Note: the PDK is modified. The flow below ran on ASAP7 with modified .lib files, in which the cells' delays, pin capacitances and power were randomly rescaled. The results are therefore not those of the original ASAP7. The other PDK files (.lef, .gds, wire RC) are unchanged.

$ cat src/rtl/mux_arb_pkg.sv
// rtl/mux_arb_pkg.sv - shared types, sizes and round-robin search for mux_arbiter
package mux_arb_pkg;

  localparam int NUM_CH = 4;
  localparam int SEL_W  = 2;

  typedef enum logic {
    IDLE  = 1'b0,
    GRANT = 1'b1
  } state_t;

  typedef struct packed {
    logic             found;
    logic [SEL_W-1:0] idx;
  } pick_t;

  // First requesting channel at or after ptr (mod NUM_CH), optionally skipping one index.
  function automatic pick_t rr_pick(input logic [NUM_CH-1:0] req,
                                    input logic [SEL_W-1:0]  ptr,
                                    input logic              excl_en,
                                    input logic [SEL_W-1:0]  excl_idx);
    pick_t            p;
    logic [SEL_W-1:0] idx;
    p = '0;
    for (int i = 0; i < NUM_CH; i++) begin
      idx = ptr + SEL_W'(i);
      if (!p.found && req[idx] && !(excl_en && (idx == excl_idx))) begin
        p.found = 1'b1;
        p.idx   = idx;
      end
    end
    return p;
  endfunction

endpackage

$ cat src/rtl/mux_arbiter_if.sv
// rtl/mux_arbiter_if.sv - requester/data bundle between source channels and mux_arbiter
interface mux_arbiter_if;
  import mux_arb_pkg::*;

  logic [NUM_CH-1:0] req;
  logic              a;
  logic              b;
  logic              c;
  logic              d;
  logic [NUM_CH-1:0] gnt;
  logic [SEL_W-1:0]  sel;
  logic              busy;
  logic              result;
  logic              valid;

  modport master (
    output req, a, b, c, d,
    input  gnt, sel, busy, result, valid
  );

  modport slave (
    input  req, a, b, c, d,
    output gnt, sel, busy, result, valid
  );

endinterface

$ cat src/rtl/mux.sv
// rtl/mux.sv - existing 4:1 single-bit mux
module mux (
  input  logic       a,
  input  logic       b,
  input  logic       c,
  input  logic       d,
  input  logic [1:0] sig,
  output logic       result
);

  assign result = sig[1] ? (sig[0] ? d : c) : (sig[0] ? b : a);

endmodule

$ cat src/rtl/mux_arbiter.sv
// rtl/mux_arbiter.sv - round-robin arbiter sharing the 4:1 mux, bounded hold, registered data
module mux_arbiter
  import mux_arb_pkg::*;
#(
  parameter int HOLD_MAX = 4
) (
  input  logic           clk,
  input  logic           rst_n,
  mux_arbiter_if.slave   bus
);

  state_t            state, state_d;
  logic [NUM_CH-1:0] gnt_r, gnt_d;
  logic [SEL_W-1:0]  sel_r, sel_d;
  logic [SEL_W-1:0]  ptr, ptr_d;
  logic [3:0]        hold_cnt, hold_d;
  logic              result_r;
  logic              valid_r;
  logic              mux_out;
  logic              rel;
  pick_t             pick;

  mux u_mux (
    .a      (bus.a),
    .b      (bus.b),
    .c      (bus.c),
    .d      (bus.d),
    .sig    (sel_r),
    .result (mux_out)
  );

  always_ff @(posedge clk) begin
    if (!rst_n) begin
      state    <= IDLE;
      gnt_r    <= '0;
      sel_r    <= '0;
      ptr      <= '0;
      hold_cnt <= '0;
    end else begin
      state    <= state_d;
      gnt_r    <= gnt_d;
      sel_r    <= sel_d;
      ptr      <= ptr_d;
      hold_cnt <= hold_d;
    end
  end

  always_comb begin
    state_d = state;
    gnt_d   = gnt_r;
    sel_d   = sel_r;
    ptr_d   = ptr;
    hold_d  = hold_cnt;
    rel     = 1'b0;
    // While granted, the current owner is excluded so a release hands off to someone else.
    pick    = rr_pick(bus.req, ptr, state == GRANT, sel_r);

    if (state == GRANT) begin
      rel = !bus.req[sel_r] || (hold_cnt == 4'(HOLD_MAX));
    end

    if ((state == IDLE || rel) && pick.found) begin
      state_d = GRANT;
      gnt_d   = NUM_CH'(1) << pick.idx;
      sel_d   = pick.idx;
      hold_d  = 4'd1;
      ptr_d   = pick.idx + SEL_W'(1);
    end else if (state == GRANT && !rel) begin
      hold_d = hold_cnt + 4'd1;
    end else if (state == GRANT && bus.req[sel_r]) begin
      hold_d = 4'd1;
    end else if (state == GRANT) begin
      state_d = IDLE;
      gnt_d   = '0;
      hold_d  = 4'd0;
    end
  end

  always_ff @(posedge clk) begin
    if (!rst_n) begin
      result_r <= 1'b0;
      valid_r  <= 1'b0;
    end else if (state == GRANT) begin
      result_r <= mux_out;
      valid_r  <= 1'b1;
    end else begin
      valid_r  <= 1'b0;
    end
  end

  assign bus.gnt    = gnt_r;
  assign bus.sel    = sel_r;
  assign bus.busy   = (state == GRANT);
  assign bus.result = result_r;
  assign bus.valid  = valid_r;

endmodule

$ cat src/flat_wrapper.sv
// flat-port wrapper written by rule: the top's interface ports become plain ports
module mux_arbiter_flat import mux_arb_pkg::*;
#(
  parameter int HOLD_MAX = 4
)
  (clk, rst_n, bus_req, bus_a, bus_b, bus_c, bus_d, bus_gnt, bus_sel, bus_busy, bus_result, bus_valid);
  mux_arbiter_if bus_i ();
  input  logic clk;
  input  logic rst_n;
  input wire logic [$bits(bus_i.req)-1:0] bus_req;
  input wire logic [$bits(bus_i.a)-1:0] bus_a;
  input wire logic [$bits(bus_i.b)-1:0] bus_b;
  input wire logic [$bits(bus_i.c)-1:0] bus_c;
  input wire logic [$bits(bus_i.d)-1:0] bus_d;
  output wire logic [$bits(bus_i.gnt)-1:0] bus_gnt;
  output wire logic [$bits(bus_i.sel)-1:0] bus_sel;
  output wire logic [$bits(bus_i.busy)-1:0] bus_busy;
  output wire logic [$bits(bus_i.result)-1:0] bus_result;
  output wire logic [$bits(bus_i.valid)-1:0] bus_valid;
  assign bus_i.req = bus_req;
  assign bus_i.a = bus_a;
  assign bus_i.b = bus_b;
  assign bus_i.c = bus_c;
  assign bus_i.d = bus_d;
  assign bus_gnt = bus_i.gnt;
  assign bus_sel = bus_i.sel;
  assign bus_busy = bus_i.busy;
  assign bus_result = bus_i.result;
  assign bus_valid = bus_i.valid;
  mux_arbiter #(.HOLD_MAX(HOLD_MAX)) u_core (.clk(clk), .rst_n(rst_n), .bus(bus_i));
endmodule
$ cat config.mk
export PLATFORM = asap7
export DESIGN_NAME = mux_arbiter_flat
export DESIGN_NICKNAME = d
export VERILOG_FILES = /design/src/rtl/mux_arb_pkg.sv /design/src/rtl/mux_arbiter_if.sv /design/src/rtl/mux.sv /design/src/rtl/mux_arbiter.sv /design/src/flat_wrapper.sv
export SDC_FILE = /design/constraint.sdc
export NUM_CORES = 1
export LEC_CHECK = 0
export BC_NLDM_LIB_FILES = /design/modified/asap7sc7p5t_AO_RVT_FF_nldm_211120.lib /design/modified/asap7sc7p5t_INVBUF_RVT_FF_nldm_220122.lib /design/modified/asap7sc7p5t_OA_RVT_FF_nldm_211120.lib /design/modified/asap7sc7p5t_SIMPLE_RVT_FF_nldm_211120.lib /design/modified/asap7sc7p5t_SEQ_RVT_FF_nldm_220123.lib
export BUFFER_PORTS_ARGS = -buffer_cell BUFx3_ASAP7_75t_R
export CAP_MARGIN = 20
export CORE_UTILIZATION = 55
export CORNER = BC
export DETAILED_ROUTE_END_ITERATION = 10
export HOLD_SLACK_MARGIN = 10.0
export MAX_ROUTING_LAYER = M5
export PLACE_DENSITY = 0.84
export SLEW_MARGIN = 20
export SYNTH_ARGS = -nofsm -noshare
export SYNTH_HDL_FRONTEND = slang
export SYNTH_HIERARCHICAL = 1
export SYNTH_MINIMUM_KEEP_SIZE = 0
export SYNTH_SLANG_ARGS = --single-unit
$ cat constraint.sdc
# times in ps, capacitances in fF
create_clock -name clk -period 580 [get_ports clk]
set_input_delay 58 -clock clk [delete_from_list [all_inputs] [get_ports clk]]
set_output_delay 58 -clock clk [all_outputs]
set_load 0.5 [all_outputs]
$ cat asap7_excerpts/config.mk
# Some lines of asap7/config.mk
# The design's config.mk overrides what is set with ?=.
export DONT_USE_CELLS          = *x1p*_ASAP7* *xp*_ASAP7*
export DONT_USE_CELLS          += SDF* ICG*
export MIN_ROUTING_LAYER       ?= M2
export MIN_CLK_ROUTING_LAYER   ?= M4
export MAX_ROUTING_LAYER       ?= M7
$ cat asap7_excerpts/tech.lef
# Some lines of asap7/lef/asap7_tech_1x_201209.lef
LAYER M1
  TYPE ROUTING ;
  DIRECTION VERTICAL ;
  PITCH 0.036 ;
  WIDTH 0.018 ;
END M1
LAYER M2
  TYPE ROUTING ;
  DIRECTION HORIZONTAL ;
  WIDTH 0.018 ;
  PITCH 0.045 0.036 ;
END M2
LAYER M3
  TYPE ROUTING ;
  DIRECTION VERTICAL ;
  PITCH 0.036 ;
  WIDTH 0.018 ;
END M3
LAYER M4
  TYPE ROUTING ;
  DIRECTION HORIZONTAL ;
  PITCH 0.048 ;
  WIDTH 0.024 ;
END M4
LAYER M5
  TYPE ROUTING ;
  DIRECTION VERTICAL ;
  PITCH 0.048 ;
  WIDTH 0.024 ;
END M5
LAYER M6
  TYPE ROUTING ;
  DIRECTION HORIZONTAL ;
  PITCH 0.064 ;
  WIDTH 0.032 ;
END M6
LAYER M7
  TYPE ROUTING ;
  DIRECTION VERTICAL ;
  PITCH 0.064 ;
  WIDTH 0.032 ;
  TYPE ROUTING ;
  DIRECTION VERTICAL ;
END M7
# Some lines of asap7/lef/asap7sc7p5t_28_R_1x_220121a.lef
SITE asap7sc7p5t
  CLASS CORE ;
  SIZE 0.054 BY 0.270 ;
END asap7sc7p5t
$ cat asap7_excerpts/setRC.tcl
# Some lines of asap7/setRC.tcl
# Resistance in kohm and capacitance in fF, per um of wire. Final timing uses extracted values instead.
set_layer_rc -layer M2 -resistance 4.62311E-02 -capacitance 1.84542E-01
set_layer_rc -layer M3 -resistance 3.63251E-02 -capacitance 1.53955E-01
set_layer_rc -layer M4 -resistance 2.03083E-02 -capacitance 1.89434E-01
set_layer_rc -layer M5 -resistance 1.93005E-02 -capacitance 1.71593E-01
set_layer_rc -layer M6 -resistance 1.18619E-02 -capacitance 1.76146E-01
set_layer_rc -layer M7 -resistance 1.25311E-02 -capacitance 1.47030E-01
set_wire_rc -signal -resistance 3.23151E-02 -capacitance 1.73323E-01
set_wire_rc -clock -resistance 5.13971E-02 -capacitance 1.44549E-01
$ cat asap7_excerpts/modified/cells.lib
/* Modified .lib (not the original ASAP7 values) */
/* Excerpt of the modified library that the flow read. Cells: for some kinds of gate, the type with
   the most instances after synthesis of run 1. Some cells of the worst setup path after layout of
   run 1 are included. Delay tables are given for some arcs of that path, cut to the rows and
   columns near its slews and loads. Of an arc's conditions, only those that set its delay on the
   path are kept. Further tables are examples, with their first few index points only. Units and
   nominal conditions, the same in each file, are given once. Everything else is left out. */
/* /design/modified/asap7sc7p5t_AO_RVT_FF_nldm_211120.lib (modified) */
library (asap7sc7p5t_AO_RVT_FF_nldm_211120) {
  delay_model : table_lookup;
  capacitive_load_unit (1,ff);
  leakage_power_unit : "1pW";
  time_unit : "1ps";
  voltage_unit : "1V";
  input_threshold_pct_fall : 50;
  input_threshold_pct_rise : 50;
  nom_voltage : 0.77;
  output_threshold_pct_fall : 50;
  output_threshold_pct_rise : 50;
  slew_lower_threshold_pct_fall : 10;
  slew_lower_threshold_pct_rise : 10;
  slew_upper_threshold_pct_fall : 90;
  slew_upper_threshold_pct_rise : 90;
  lu_table_template (delay_template_7x7_x1) {
    variable_1 : input_net_transition;
    variable_2 : total_output_net_capacitance;
  }
  cell (AO211x2_ASAP7_75t_R) {
    area : 0.23328;
    leakage_power () {
      value : 249.472;
    }
    pin (Y) {
      direction : output;
      function : "(A1 * A2) + (B) + (C)";
    }
    pin (A1) {
      direction : input;
      capacitance : 0.969069;
      rise_capacitance : 0.953965;
      fall_capacitance : 0.969069;
    }
    pin (A2) {
      direction : input;
      capacitance : 0.918283;
      rise_capacitance : 0.909562;
      fall_capacitance : 0.918283;
    }
    pin (B) {
      direction : input;
      capacitance : 0.87667;
      rise_capacitance : 0.861814;
      fall_capacitance : 0.87667;
    }
    pin (C) {
      direction : input;
      capacitance : 0.915743;
      rise_capacitance : 0.915743;
      fall_capacitance : 0.913794;
    }
  }
  cell (AOI21x1_ASAP7_75t_R) {
    area : 0.11664;
    pin (Y) {
      direction : output;
      function : "(!A1 * !B) + (!A2 * !B)";
      timing () {
        related_pin : "A1";
        timing_sense : negative_unate;
        timing_type : combinational;
        cell_rise (delay_template_7x7_x1) {
          index_1 ("20, 40");
          index_2 ("0.72, 1.44, 2.88");
          values ( \
            "8.75946, 10.9382, 14.8385", \
            "10.8041, 13.4306, 18.0218" \
          );
        }
      }
    }
    pin (A1) {
      direction : input;
      capacitance : 1.2026;
      rise_capacitance : 1.18658;
      fall_capacitance : 1.2026;
    }
    pin (A2) {
      direction : input;
      capacitance : 1.05708;
      rise_capacitance : 1.05617;
      fall_capacitance : 1.05708;
    }
    pin (B) {
      direction : input;
      capacitance : 1.20437;
      rise_capacitance : 1.20437;
      fall_capacitance : 1.20196;
    }
  }
}
/* /design/modified/asap7sc7p5t_INVBUF_RVT_FF_nldm_220122.lib (modified) */
library (asap7sc7p5t_INVBUF_RVT_FF_nldm_211120) {
  lu_table_template (delay_template_7x7_x1) {
    variable_1 : input_net_transition;
    variable_2 : total_output_net_capacitance;
  }
  cell (BUFx2_ASAP7_75t_R) {
    area : 0.0729;
    leakage_power () {
      value : 240.931;
    }
    pin (Y) {
      direction : output;
      function : "A";
    }
    pin (A) {
      direction : input;
      capacitance : 0.698221;
      rise_capacitance : 0.698221;
      fall_capacitance : 0.697814;
    }
  }
  cell (BUFx3_ASAP7_75t_R) {
    area : 0.08748;
    pin (Y) {
      direction : output;
      function : "A";
      timing () {
        related_pin : "A";
        timing_sense : positive_unate;
        timing_type : combinational;
        cell_rise (delay_template_7x7_x1) {
          index_1 ("20, 40, 80");
          index_2 ("11.52, 23.04");
          values ( \
            "24.8887, 34.8675", \
            "28.5344, 38.4689", \
            "33.2183, 43.2125" \
          );
        }
      }
    }
    pin (A) {
      direction : input;
      capacitance : 0.839151;
      rise_capacitance : 0.838973;
      fall_capacitance : 0.839151;
    }
  }
  cell (INVx1_ASAP7_75t_R) {
    area : 0.04374;
    leakage_power () {
      value : 67.8417;
    }
    pin (Y) {
      direction : output;
      function : "!A";
      timing () {
        related_pin : "A";
        timing_sense : negative_unate;
        timing_type : combinational;
        cell_fall (delay_template_7x7_x1) {
          index_1 ("40, 80");
          index_2 ("2.88, 5.76, 11.52");
          values ( \
            "25.7981, 37.6049, 56.4515", \
            "33.149, 49.1651, 73.1883" \
          );
        }
      }
    }
    pin (A) {
      direction : input;
      capacitance : 0.656367;
      rise_capacitance : 0.656331;
      fall_capacitance : 0.656367;
    }
  }
}
/* /design/modified/asap7sc7p5t_OA_RVT_FF_nldm_211120.lib (modified) */
library (asap7sc7p5t_OA_RVT_FF_nldm_211120) {
  lu_table_template (delay_template_7x7_x1) {
    variable_1 : input_net_transition;
    variable_2 : total_output_net_capacitance;
  }
  power_lut_template (power_template_7x7_x1) {
    variable_1 : input_transition_time;
    variable_2 : total_output_net_capacitance;
  }
  cell (OA211x2_ASAP7_75t_R) {
    area : 0.11664;
    leakage_power () {
      value : 230.727;
    }
    pin (Y) {
      direction : output;
      function : "(A1 * B * C) + (A2 * B * C)";
      timing () {
        related_pin : "C";
        timing_sense : positive_unate;
        timing_type : combinational;
        when : "(A1 * A2 * B)";
        cell_fall (delay_template_7x7_x1) {
          index_1 ("80, 160");
          index_2 ("1.44, 2.88");
          values ( \
            "84.8343, 89.9997", \
            "113.895, 119.577" \
          );
        }
      }
      internal_power () {
        related_pin : "C";
        when : "(!A1 * A2 * B)";
        rise_power (power_template_7x7_x1) {
          index_1 ("5, 10, 20");
          index_2 ("1.44, 2.88");
          values ( \
            "0.13061, 0.134025", \
            "0.129399, 0.132698", \
            "0.127896, 0.130683" \
          );
        }
      }
    }
    pin (A1) {
      direction : input;
      capacitance : 0.627753;
      rise_capacitance : 0.622501;
      fall_capacitance : 0.627753;
    }
    pin (A2) {
      direction : input;
      capacitance : 0.661686;
      rise_capacitance : 0.661278;
      fall_capacitance : 0.661686;
    }
    pin (B) {
      direction : input;
      capacitance : 0.50694;
      rise_capacitance : 0.50694;
      fall_capacitance : 0.499138;
    }
    pin (C) {
      direction : input;
      capacitance : 0.518823;
      rise_capacitance : 0.518823;
      fall_capacitance : 0.509405;
    }
  }
}
/* /design/modified/asap7sc7p5t_SIMPLE_RVT_FF_nldm_211120.lib (modified) */
library (asap7sc7p5t_SIMPLE_RVT_FF_nldm_250407) {
  lu_table_template (delay_template_7x7) {
    variable_1 : input_net_transition;
    variable_2 : total_output_net_capacitance;
  }
  power_lut_template (power_template_7x7) {
    variable_1 : input_transition_time;
    variable_2 : total_output_net_capacitance;
  }
  cell (AND4x1_ASAP7_75t_R) {
    area : 0.10206;
    cell_leakage_power : 87.0141;
    leakage_power () {
      value : 87.0141;
    }
    pin (Y) {
      direction : output;
      function : "(A * B * C * D)";
    }
    pin (A) {
      direction : input;
      capacitance : 0.631286;
      rise_capacitance : 0.630132;
      fall_capacitance : 0.631286;
    }
    pin (B) {
      direction : input;
      capacitance : 0.589305;
      rise_capacitance : 0.589305;
      fall_capacitance : 0.579183;
    }
    pin (C) {
      direction : input;
      capacitance : 0.587627;
      rise_capacitance : 0.587627;
      fall_capacitance : 0.576607;
    }
    pin (D) {
      direction : input;
      capacitance : 0.604854;
      rise_capacitance : 0.604854;
      fall_capacitance : 0.593134;
    }
  }
  cell (AND5x1_ASAP7_75t_R) {
    area : 0.11664;
    pin (Y) {
      direction : output;
      function : "(A * B * C * D * E)";
      timing () {
        related_pin : "B";
        timing_sense : positive_unate;
        timing_type : combinational;
        cell_fall (delay_template_7x7) {
          index_1 ("20, 40, 80, 160");
          index_2 ("5.76, 11.52");
          values ( \
            "35.3039, 50.4343", \
            "40.8945, 56.0481", \
            "48.5493, 63.7375", \
            "59.249, 74.4642" \
          );
        }
      }
    }
    pin (A) {
      direction : input;
      capacitance : 0.54315;
      rise_capacitance : 0.541357;
      fall_capacitance : 0.54315;
    }
    pin (B) {
      direction : input;
      capacitance : 0.500197;
      rise_capacitance : 0.500197;
      fall_capacitance : 0.490472;
    }
    pin (C) {
      direction : input;
      capacitance : 0.498841;
      rise_capacitance : 0.498841;
      fall_capacitance : 0.488248;
    }
    pin (D) {
      direction : input;
      capacitance : 0.498532;
      rise_capacitance : 0.498532;
      fall_capacitance : 0.487358;
    }
    pin (E) {
      direction : input;
      capacitance : 0.537989;
      rise_capacitance : 0.537989;
      fall_capacitance : 0.525981;
    }
  }
  cell (NAND2x1_ASAP7_75t_R) {
    area : 0.08748;
    cell_leakage_power : 182.557;
    leakage_power () {
      value : 182.557;
    }
    pin (Y) {
      direction : output;
      function : "(!A) + (!B)";
      timing () {
        related_pin : "A";
        timing_sense : negative_unate;
        timing_type : combinational;
        cell_rise (delay_template_7x7) {
          index_1 ("5, 10");
          index_2 ("0.72, 1.44, 2.88");
          values ( \
            "7.98759, 10.0499, 14.0588", \
            "9.6758, 11.7504, 15.7866" \
          );
        }
      }
      internal_power () {
        related_pin : "B";
        rise_power (power_template_7x7) {
          index_1 ("5, 10");
          index_2 ("0.72, 1.44, 2.88");
          values ( \
            "0.186474, 0.203877, 0.219799", \
            "0.170076, 0.185174, 0.202735" \
          );
        }
      }
    }
    pin (A) {
      direction : input;
      capacitance : 1.19767;
      rise_capacitance : 1.19767;
      fall_capacitance : 1.16029;
    }
    pin (B) {
      direction : input;
      capacitance : 1.19941;
      rise_capacitance : 1.19762;
      fall_capacitance : 1.19941;
    }
  }
  cell (NOR2x1_ASAP7_75t_R) {
    area : 0.08748;
    cell_leakage_power : 66.057;
    leakage_power () {
      value : 66.057;
    }
    pin (Y) {
      direction : output;
      function : "(!A * !B)";
      timing () {
        related_pin : "A";
        timing_sense : negative_unate;
        timing_type : combinational;
        cell_rise (delay_template_7x7) {
          index_1 ("5, 10");
          index_2 ("0.72, 1.44, 2.88");
          values ( \
            "7.61952, 9.74092, 13.8901", \
            "8.98815, 11.1773, 15.3472" \
          );
        }
      }
    }
    pin (A) {
      direction : input;
      capacitance : 1.28554;
      rise_capacitance : 1.24225;
      fall_capacitance : 1.28554;
    }
    pin (B) {
      direction : input;
      capacitance : 1.30294;
      rise_capacitance : 1.30294;
      fall_capacitance : 1.30063;
    }
  }
  cell (OR4x1_ASAP7_75t_R) {
    area : 0.10206;
    cell_leakage_power : 105.85;
    leakage_power () {
      value : 105.85;
    }
    pin (Y) {
      direction : output;
      function : "(A) + (B) + (C) + (D)";
      timing () {
        related_pin : "D";
        timing_sense : positive_unate;
        timing_type : combinational;
        cell_fall (delay_template_7x7) {
          index_1 ("5, 10, 20, 40");
          index_2 ("0.72, 1.44, 2.88, 5.76, 11.52");
          values ( \
            "43.3116, 48.2037, 56.2056, 69.6757, 93.6761", \
            "44.6631, 49.5516, 57.545, 71.0139, 95.0133", \
            "47.2236, 52.1256, 60.1186, 73.5631, 97.5894", \
            "51.2638, 56.2698, 64.3782, 77.9373, 101.991" \
          );
        }
      }
    }
    pin (A) {
      direction : input;
      capacitance : 0.722623;
      rise_capacitance : 0.722623;
      fall_capacitance : 0.720918;
    }
    pin (B) {
      direction : input;
      capacitance : 0.67501;
      rise_capacitance : 0.662358;
      fall_capacitance : 0.67501;
    }
    pin (C) {
      direction : input;
      capacitance : 0.673567;
      rise_capacitance : 0.659633;
      fall_capacitance : 0.673567;
    }
    pin (D) {
      direction : input;
      capacitance : 0.693487;
      rise_capacitance : 0.678337;
      fall_capacitance : 0.693487;
    }
  }
  cell (XOR2x2_ASAP7_75t_R) {
    area : 0.16038;
    cell_leakage_power : 441.616;
    leakage_power () {
      value : 441.616;
    }
    pin (Y) {
      direction : output;
      function : "(A * !B) + (!A * B)";
      timing () {
        related_pin : "A";
        timing_sense : non_unate;
        timing_type : combinational;
        cell_rise (delay_template_7x7) {
          index_1 ("5, 10, 20");
          index_2 ("1.44, 2.88");
          values ( \
            "34.0328, 37.8417", \
            "36.1946, 40.0096", \
            "39.9543, 43.7725" \
          );
        }
      }
    }
    pin (A) {
      direction : input;
      capacitance : 1.07549;
      rise_capacitance : 0.992217;
      fall_capacitance : 1.07549;
    }
    pin (B) {
      direction : input;
      capacitance : 1.16828;
      rise_capacitance : 1.16828;
      fall_capacitance : 1.16122;
    }
  }
}
/* /design/modified/asap7sc7p5t_SEQ_RVT_FF_nldm_220123.lib (modified) */
library (asap7sc7p5t_SEQ_RVT_FF_nldm_220123) {
  lu_table_template (delay_template_7x7) {
    variable_1 : input_net_transition;
    variable_2 : total_output_net_capacitance;
  }
  power_lut_template (passive_power_template_7x1) {
    variable_1 : input_transition_time;
  }
  cell (DFFHQNx1_ASAP7_75t_R) {
    area : 0.2916;
    leakage_power () {
      value : 363.182;
    }
    pin (QN) {
      direction : output;
      function : "IQN";
      timing () {
        related_pin : "CLK";
        timing_sense : non_unate;
        timing_type : rising_edge;
        cell_rise (delay_template_7x7) {
          index_1 ("10, 20, 40");
          index_2 ("0.72, 1.44, 2.88");
          values ( \
            "56.1712, 61.4047, 70.0748", \
            "60.2478, 65.5478, 74.2064", \
            "66.14, 71.4497, 80.1053" \
          );
        }
      }
    }
    pin (CLK) {
      direction : input;
      capacitance : 0.647292;
      rise_capacitance : 0.641637;
      fall_capacitance : 0.647292;
      internal_power () {
        when : "(!D * !QN)";
        fall_power (passive_power_template_7x1) {
          index_1 ("5, 10, 20");
          values ( \
            "0.364969, 0.362023, 0.359401" \
          );
        }
      }
    }
    pin (D) {
      direction : input;
      capacitance : 0.770474;
      rise_capacitance : 0.770474;
      fall_capacitance : 0.767877;
    }
    ff (IQN,IQNN) {
      clocked_on : "CLK";
      next_state : "!D";
    }
  }
}
Results with the modified .lib:
== Use of the excerpt's cells after synthesis of run 1 ==
{| class="wikitable"
|+ Instances and area
! library cell !! number !! total area (sq um)
|-
| INVx1 || 19 || 0.831
|-
| DFFHQNx1 || 15 || 4.374
|-
| OA211x2 || 15 || 1.750
|-
| NAND2x1 || 14 || 1.225
|-
| AND4x1 || 11 || 1.123
|-
| BUFx2 || 9 || 0.656
|-
| OR4x1 || 8 || 0.816
|-
| NOR2x1 || 6 || 0.525
|-
| AO211x2 || 5 || 1.166
|-
| AND5x1 || 3 || 0.350
|-
| AOI21x1 || 3 || 0.350
|-
| XOR2x2 || 2 || 0.321
|-
| types not in the excerpt (21) || 63 || 6.648
|-
| total || 173 || 20.135
|}

== Worst setup path after layout of run 1, arc by arc ==
Extracted parasitics: loads include the wires, and delays are computed at the effective capacitance, not at the whole load.

* Path kind: register -> register
* Clock arrival at the launching flip-flop: 32.4 ps

{| class="wikitable"
|+ Arc by arc
! library cell !! timing arc !! transitions !! wire delay to the input (ps) !! input slew (ps) !! load (fF) !! cell delay (ps)
|-
| DFFHQNx1 || CLK to QN || rise to rise || 0.0 || 21.4 || 0.85 || 61.6
|-
| BUFx3 || A to Y || rise to rise || 0.0 || 21.0 || 19.09 || 29.7
|-
| INVx1 || A to Y || rise to fall || 3.8 || 44.5 || 10.80 || 55.3
|-
| OA211x2 || C to Y || fall to fall || 1.2 || 86.1 || 0.76 || 84.6
|-
| OR4x1 || D to Y || fall to fall || 0.1 || 19.1 || 3.78 || 63.8
|-
| AND5x1 || B to Y || fall to fall || 0.6 || 44.4 || 0.77 || 28.6
|-
| OR4x1 || D to Y || fall to fall || 0.1 || 8.0 || 1.47 || 49.1
|-
| OR3x1 || B to Y || fall to fall || 0.1 || 23.6 || 1.27 || 42.6
|-
| AOI21x1 || A1 to Y || fall to rise || 0.1 || 20.5 || 0.80 || 9.1
|}

* Arrival: 462.7 ps
* Required time: 599.1 ps
* Slack: 136.5 ps

Results with the modified .lib:
==> flow_summary.yaml, run 1 <==
logic_synthesis:
  avgSynthCellArea_um2: 0.116
  synth_simple_gate_area_share_pct: 37.7
  synth_compound_area_share_pct: 28.9
  synth-warning-count: 34
  yosys_most_used_dff: "DFFHQNx1"
  synth_xor_area_share_pct: 2.39
  synthArstFlopShare_pct: 0
  yosys_register_bits: 15
  synthesis.area_um2: 20.1
  synth.distinct_cells: 33
  synth-adder-area-share_pct: 0
  synth_nets: 183
  synth-seq-area-share_pct: 21.7
  synth_comb_area_leader: "simple AND/OR/NAND/NOR gates"
  synthCells: 173
grt:
  grt_pass1_wl_um: 625
  grt.total_usage_pct: 9.35
  grt_pass1_vias: 1516
  grt_start_max_net_pins: 26
  grt_overflow: 0
timing:
  setup_viol: 0
  fin_crit_ps: 444
  slew_viol_final: 0
  rsz0062_at_grt: "false"
  layout_setup_ws_ps: 136
  fin_skew_ps: 2.31
  slew_headroom_pct: 60.9
  tns_ps: 0
  fin_crit_sh_pct: 76.5
  hold_viol: 0
  worstMarginPinSlew_ps: 125
  fmax_mhz: 2250
  whs_ps: 38.8
cells_and_area:
  nets: 197
  finalNonFillerCells: 230
  diodes: 0
  design_area_um2: 22.5
  drive_gt1_share_pct: 43.5
  mostFrequentLayoutCells: "INVx1, BUFx3, OA211x2, DFFHQNx1, NAND2x1"
  areaGrowthSynthToFinish_pct: 11.8
drt:
  post_drt_wl_per_cell_um: 1.63
  postRouteWirelength_um: 376
  drtIter0Drc: 56
  vias_per_cell: 7.03
  first_pass_iters: 3
  ant_nets: 0
  drc: 0
  dr_total_vias: 1616
critical_path:
  max_stage_delay_ps: 85
  arrival_ps: 463
  r2r-start: "u_core/ptr[0]$_SDFFE_PN0P_"
  cp_num_buf_inv: 2
  r2r_setup_slack_ps: 136
  setup.worst_path.start: "u_core/ptr[0]$_SDFFE_PN0P_"
  crit_path_start_kind: "flip-flop"
  worstPathRequired_ps: 599
  end_kind: "flip-flop"
  worstSetupPathType: "flip-flop to flip-flop"
  path_cells: "BUFx3, INVx1, OA211x2, OR4x1, AND5x1, OR4x1, OR3x1, AOI21x1"
  crit_path_max_fanout: 21
  cp_top_family: "simple AND/OR/NAND/NOR gates"
  slowest_stage: "OA211x2"
  crit_top_cell: "OR4x1"
floorplanning:
  rows: 22
  dieArea_um2: 64.8
  start_util_pct: 56.6
  io_pins: 19
  die_h_um: 8.05
  dieWidth_um: 8.05
  coreArea_um2: 35.6
placement:
  portBuffers: 18
  place.gp.congestion: 0.558
  dp_slack_ps: 137
  place_area_um2: 22.2
  placedCellCount: 226
  dp_hpwl_um: 289
clock_network:
  cts_made_buffers: 3
  h-tree-depth: 1
  cts_tree: "built"
  cts_resized: 0
  cts.repair_timing.setup_buffer_count: 0
  clockBufferDepth: 2
  cts_hold_buf: 0
  root_buffer: "BUFx2"
  path_clk_slew_ps: 21
  clkLatencyLatePin_ps: 32
  clock-sinks: 15
worst_hold_path:
  worstHoldStart: "rst_n"
  hold_path.class: "input pin to flip-flop"
pwr:
  cellPowerDensity_mw_per_mm2: 11900
  p_leak_nw: 28.8
  vdd.ir_drop.worst_mv: 2.73
status:
  outcome: "finished, final reports clean"
job:
  drv_cap: 0
-- per-layer routing --
metal  vias up  GRT usage (%)  wire length [µm]
M7           -              -                 0
M6           0              -                 0
M5           0           2.12                 8
M4           7           1.57                27
M3          80           15.5               202
M2         874           15.4               137
M1         655              -                 -
-- flip-flops by register name, summed over array words and instances (netlist names) --
signal,count
u_core/bus.sel,2
u_core/bus.gnt,4
u_core/bus.result,1
u_core/ptr,2
u_core/bus.valid,1
u_core/hold_cnt,4
u_core/bus.busy,1
-- layout make-up --
type	instances	area (µm²)
Clock buffer	3	0.219
Fill cell	199	13.1
Tap cell	44	1.28
Timing Repair Buffer	20	1.75
Clock inverter	1	0.0437
Multi-Input combinational cell	126	13.9
Inverter	21	0.948
Sequential cell	15	4.37
-- path summary, 6_finish.rpt --
| check | depth (start not counted) | to |
|---|---|---|
| setup / recovery | 8 | u_core/bus.gnt[1]$_SDFFE_PN0P_ |
| hold / removal | 2 | u_core/hold_cnt[3]$_SDFFE_PP0P_ |
| setup reg to reg | 8 | u_core/bus.gnt[1]$_SDFFE_PN0P_ |
| hold reg to reg | 2 | u_core/bus.gnt[3]$_SDFFE_PN0P_ |
-- synthesized netlist by cell type (4+ instances only) --
master | number | share of area [%]
OR3x1 | 4 | 1.7
OR2x2 | 7 | 3.0
BUFx2 | 9 | 3.3
OA211x2 | 15 | 8.7
DFFHQNx1 | 15 | 22
INVx1 | 19 | 4.1
AND4x1 | 11 | 5.6
AO211x2 | 5 | 5.8
NOR2x1 | 6 | 2.6
AND3x1 | 5 | 2.2
OR4x1 | 8 | 4.1
OA21x2 | 11 | 5.6
AND2x2 | 11 | 4.8
NAND2x1 | 14 | 6.1
-- cells by family after synthesis --
logic type	count (synthesis)
simple gates	78
compound gates	45
buf+inv	32
flops	15
xor+xnor	3
-- metrics by stage --
step	total power, mW	util (%)
floorplan	0.222	-
global placement	0.241	62.5
detailed placement	0.245	62.5
CTS	0.265	63.2
global route	0.277	63.2
finish	0.267	63.2
-- where the power goes --
part	leakage, nW	total [mW]	internal (mW)	switching, mW
Clock	0.395	0.0203	0.00577	0.0146
Sequential	5.82	0.0424	0.0296	0.0128
Combinational	22.6	0.204	0.0736	0.130
Power figures use the tool's default switching activity.
==> run 2: changes to the inputs <==
--- a/config.mk
+++ b/config.mk
@@ -8,7 +8,7 @@
 export BC_NLDM_LIB_FILES = /design/modified/asap7sc7p5t_AO_RVT_FF_nldm_211120.lib /design/modified/asap7sc7p5t_INVBUF_RVT_FF_nldm_220122.lib /design/modified/asap7sc7p5t_OA_RVT_FF_nldm_211120.lib /design/modified/asap7sc7p5t_SIMPLE_RVT_FF_nldm_211120.lib /design/modified/asap7sc7p5t_SEQ_RVT_FF_nldm_220123.lib
 export BUFFER_PORTS_ARGS = -buffer_cell BUFx3_ASAP7_75t_R
 export CAP_MARGIN = 20
-export CORE_UTILIZATION = 55
+export CORE_UTILIZATION = 53
 export CORNER = BC
 export DETAILED_ROUTE_END_ITERATION = 10
 export HOLD_SLACK_MARGIN = 10.0
==> constraint.sdc (replaced) <==
# times in ps, capacitances in fF
create_clock -name clk -period 386 [get_ports clk]
set_input_delay 38.6 -clock clk [delete_from_list [all_inputs] [get_ports clk]]
set_output_delay 38.6 -clock clk [all_outputs]
set_load 0.5 [all_outputs]
Results with the modified .lib:
==> run 2 against run 1 <==
  * Critical path depth did not move
  * Design area rose by 6.1%
  * Non-clock buffer count rose by 15
  * Via count rose by 1.5%
  * Routed wire length rose by 6.1%
  * Sequential share of layout area fell by 1.1 points
  * Count of clock-buffer cells in the layout did not move
  * Register-to-register slack got worse by 130 ps
  * Sequential cell count did not move
  * Total power rose by 63%
  * Maximum frequency rose by 16%
  * Critical path type unchanged
  * Critical endpoint is now u_core/hold_cnt[0]$_SDFFE_PN0P_
==> flow_summary.yaml, run 2 (synthesized netlist as in run 1, its figures left out) <==
status:
  outcome: "finished, final reports clean"
job:
  drv_cap: 0
placement:
  dp_hpwl_um: 315
  portBuffers: 18
  place.gp.congestion: 0.583
  placedCellCount: 240
critical_path:
  cp_top_family: "simple AND/OR/NAND/NOR gates"
  worstSetupPathType: "flip-flop to flip-flop"
  max_stage_delay_ps: 70
  cp.depth: 8
  r2r_cells: 8
  cp_num_buf_inv: 1
  end_kind: "flip-flop"
  path_cells: "BUFx3, XNOR2x2, OR4x1, AND4x1, OR4x2, OR2x2, OAI21x1, OA21x2"
  arrival_ps: 403
  crit_path_start_kind: "flip-flop"
  crit_path_max_fanout: 5
  slowest_stage: "DFFHQNx1"
  worstPathRequired_ps: 408
clock_network:
  path_clk_slew_ps: 22
  cts_hold_buf: 0
  clock-sinks: 15
  clkLatencyLatePin_ps: 33
  cts_made_buffers: 3
  cts_tree: "built"
  cts_resized: 0
  h-tree-depth: 1
  root_buffer: "BUFx2"
  clockBufferDepth: 2
floorplanning:
  rows: 22
  start_util_pct: 55.6
  die_h_um: 8.16
  coreArea_um2: 36.2
  dieWidth_um: 8.16
  io_pins: 19
  dieArea_um2: 66.6
timing:
  fmax_mhz: 2630
  slew_viol_final: 0
  fin_crit_ps: 381
  whs_ps: 18.9
  fin_skew_ps: 2.82
  tns_ps: 0
  slew_headroom_pct: 78.1
  hold_viol: 0
  worstMarginPinSlew_ps: 70.2
  fin_crit_sh_pct: 98.7
  rsz0062_at_grt: "true"
  setup_viol: 0
grt:
  grt_overflow: 0
  grt_start_max_net_pins: 24
  grt_pass1_wl_um: 685
  grt.total_usage_pct: 10.0
  grt_pass1_vias: 1572
worst_hold_path:
  hold_path.class: "input pin to flip-flop"
  min_path_cells: 2
cells_and_area:
  areaGrowthSynthToFinish_pct: 18.6
  nets: 212
  diodes: 0
  finalNonFillerCells: 245
  final_common_cell: "BUFx3"
  mostFrequentLayoutCells: "BUFx3, INVx1, OA211x2, DFFHQNx1, NAND2x1"
  n_fill_cell: 204
  drive_gt1_share_pct: 47.8
drt:
  postRouteWirelength_um: 399
  drtIter0Drc: 63
  ant_nets: 0
  drc: 0
  vias_per_cell: 6.70
  dr_total_vias: 1641
  first_pass_iters: 2
  post_drt_wl_per_cell_um: 1.63
pwr:
  cellPowerDensity_mw_per_mm2: 18200
  p_leak_nw: 32.3
  vdd.ir_drop.worst_mv: 4.82
run 2: cell types whose count changed in the layout (fill, tap and decap cells not counted), sizes merged:
cell / change
BUF: +15
run 2: worst reg2reg max path: cells and delay by family, from the launching register on:
kind,cells,stage delay [ps]
flops,1,70
simple gates,4,185
buf+inv,1,19
compound gates,2,53
xor+xnor,1,43
run 2: power by group:
| group | total (mW) | switching [mW] | internal (mW) |
|---|---|---|---|
| Combinational | 0.348 | 0.214 | 0.135 |
| Clock | 0.0307 | 0.0221 | 0.00868 |
| Sequential | 0.0566 | 0.0122 | 0.0444 |
| Total | 0.436 | 0.248 | 0.188 |
run 2: final timing paths:
path | startpoint | to | slack [ps]
hold / removal | rst_n | u_core/hold_cnt[3]$_SDFFE_PP0P_ | 19
hold reg to reg | u_core/bus.gnt[2]$_SDFFE_PN0P_ | u_core/bus.gnt[2]$_SDFFE_PN0P_ | 80
setup / recovery | u_core/ptr[1]$_SDFFE_PN0P_ | u_core/hold_cnt[0]$_SDFFE_PN0P_ | 5
setup reg to reg | u_core/ptr[1]$_SDFFE_PN0P_ | u_core/hold_cnt[0]$_SDFFE_PN0P_ | 5
run 2: through the flow:
stage,setup WS [ps],power (mW),utilization [%],cell area (µm²)
5_1_grt,-0.367,0.454,65.9,23.9
3_3_place_gp,1.10,0.395,64.9,23.5
4_1_cts,2.91,0.433,65.6,23.8
2_1_floorplan,9.44,0.333,-,20.1
6_report,5.16,0.436,65.9,23.9
3_5_place_dp,-3.87,0.402,64.9,23.5
run 2: final cells by class:
| cell class | count | area (µm²) | area share [%] |
|---|---|---|---|
| flip-flops and latches | 15 | 4.37 | 18.3 |
| inverters | 21 | 0.948 | 3.97 |
| well taps | 44 | 1.28 | 5.37 |
| clock buffers | 3 | 0.219 | 0.916 |
| multi-input cells | 126 | 13.9 | 58.2 |
| repair buffers | 35 | 3.12 | 13.1 |
| clock inverters | 1 | 0.0437 | 0.183 |
run 2: repair_timing:
| item | 4_1_cts | 5_1_grt |
|---|---|---|
| endpoints found under the hold margin | 0 | 0 |
| setup buffers | 0 | 1 |
| setup endpoints to repair | 0 | 3 |
run 2: routing by layer:
layer	part of all wire, %	vias to the layer above	track usage, %	wire length (µm)
M1	-	685	-	-
M2	40	875	17.3	158
M3	51	75	16.4	203
M4	7.8	6	1.61	31
M5	1.8	0	1.56	7
M6	0	0	-	0
M7	0	-	-	0
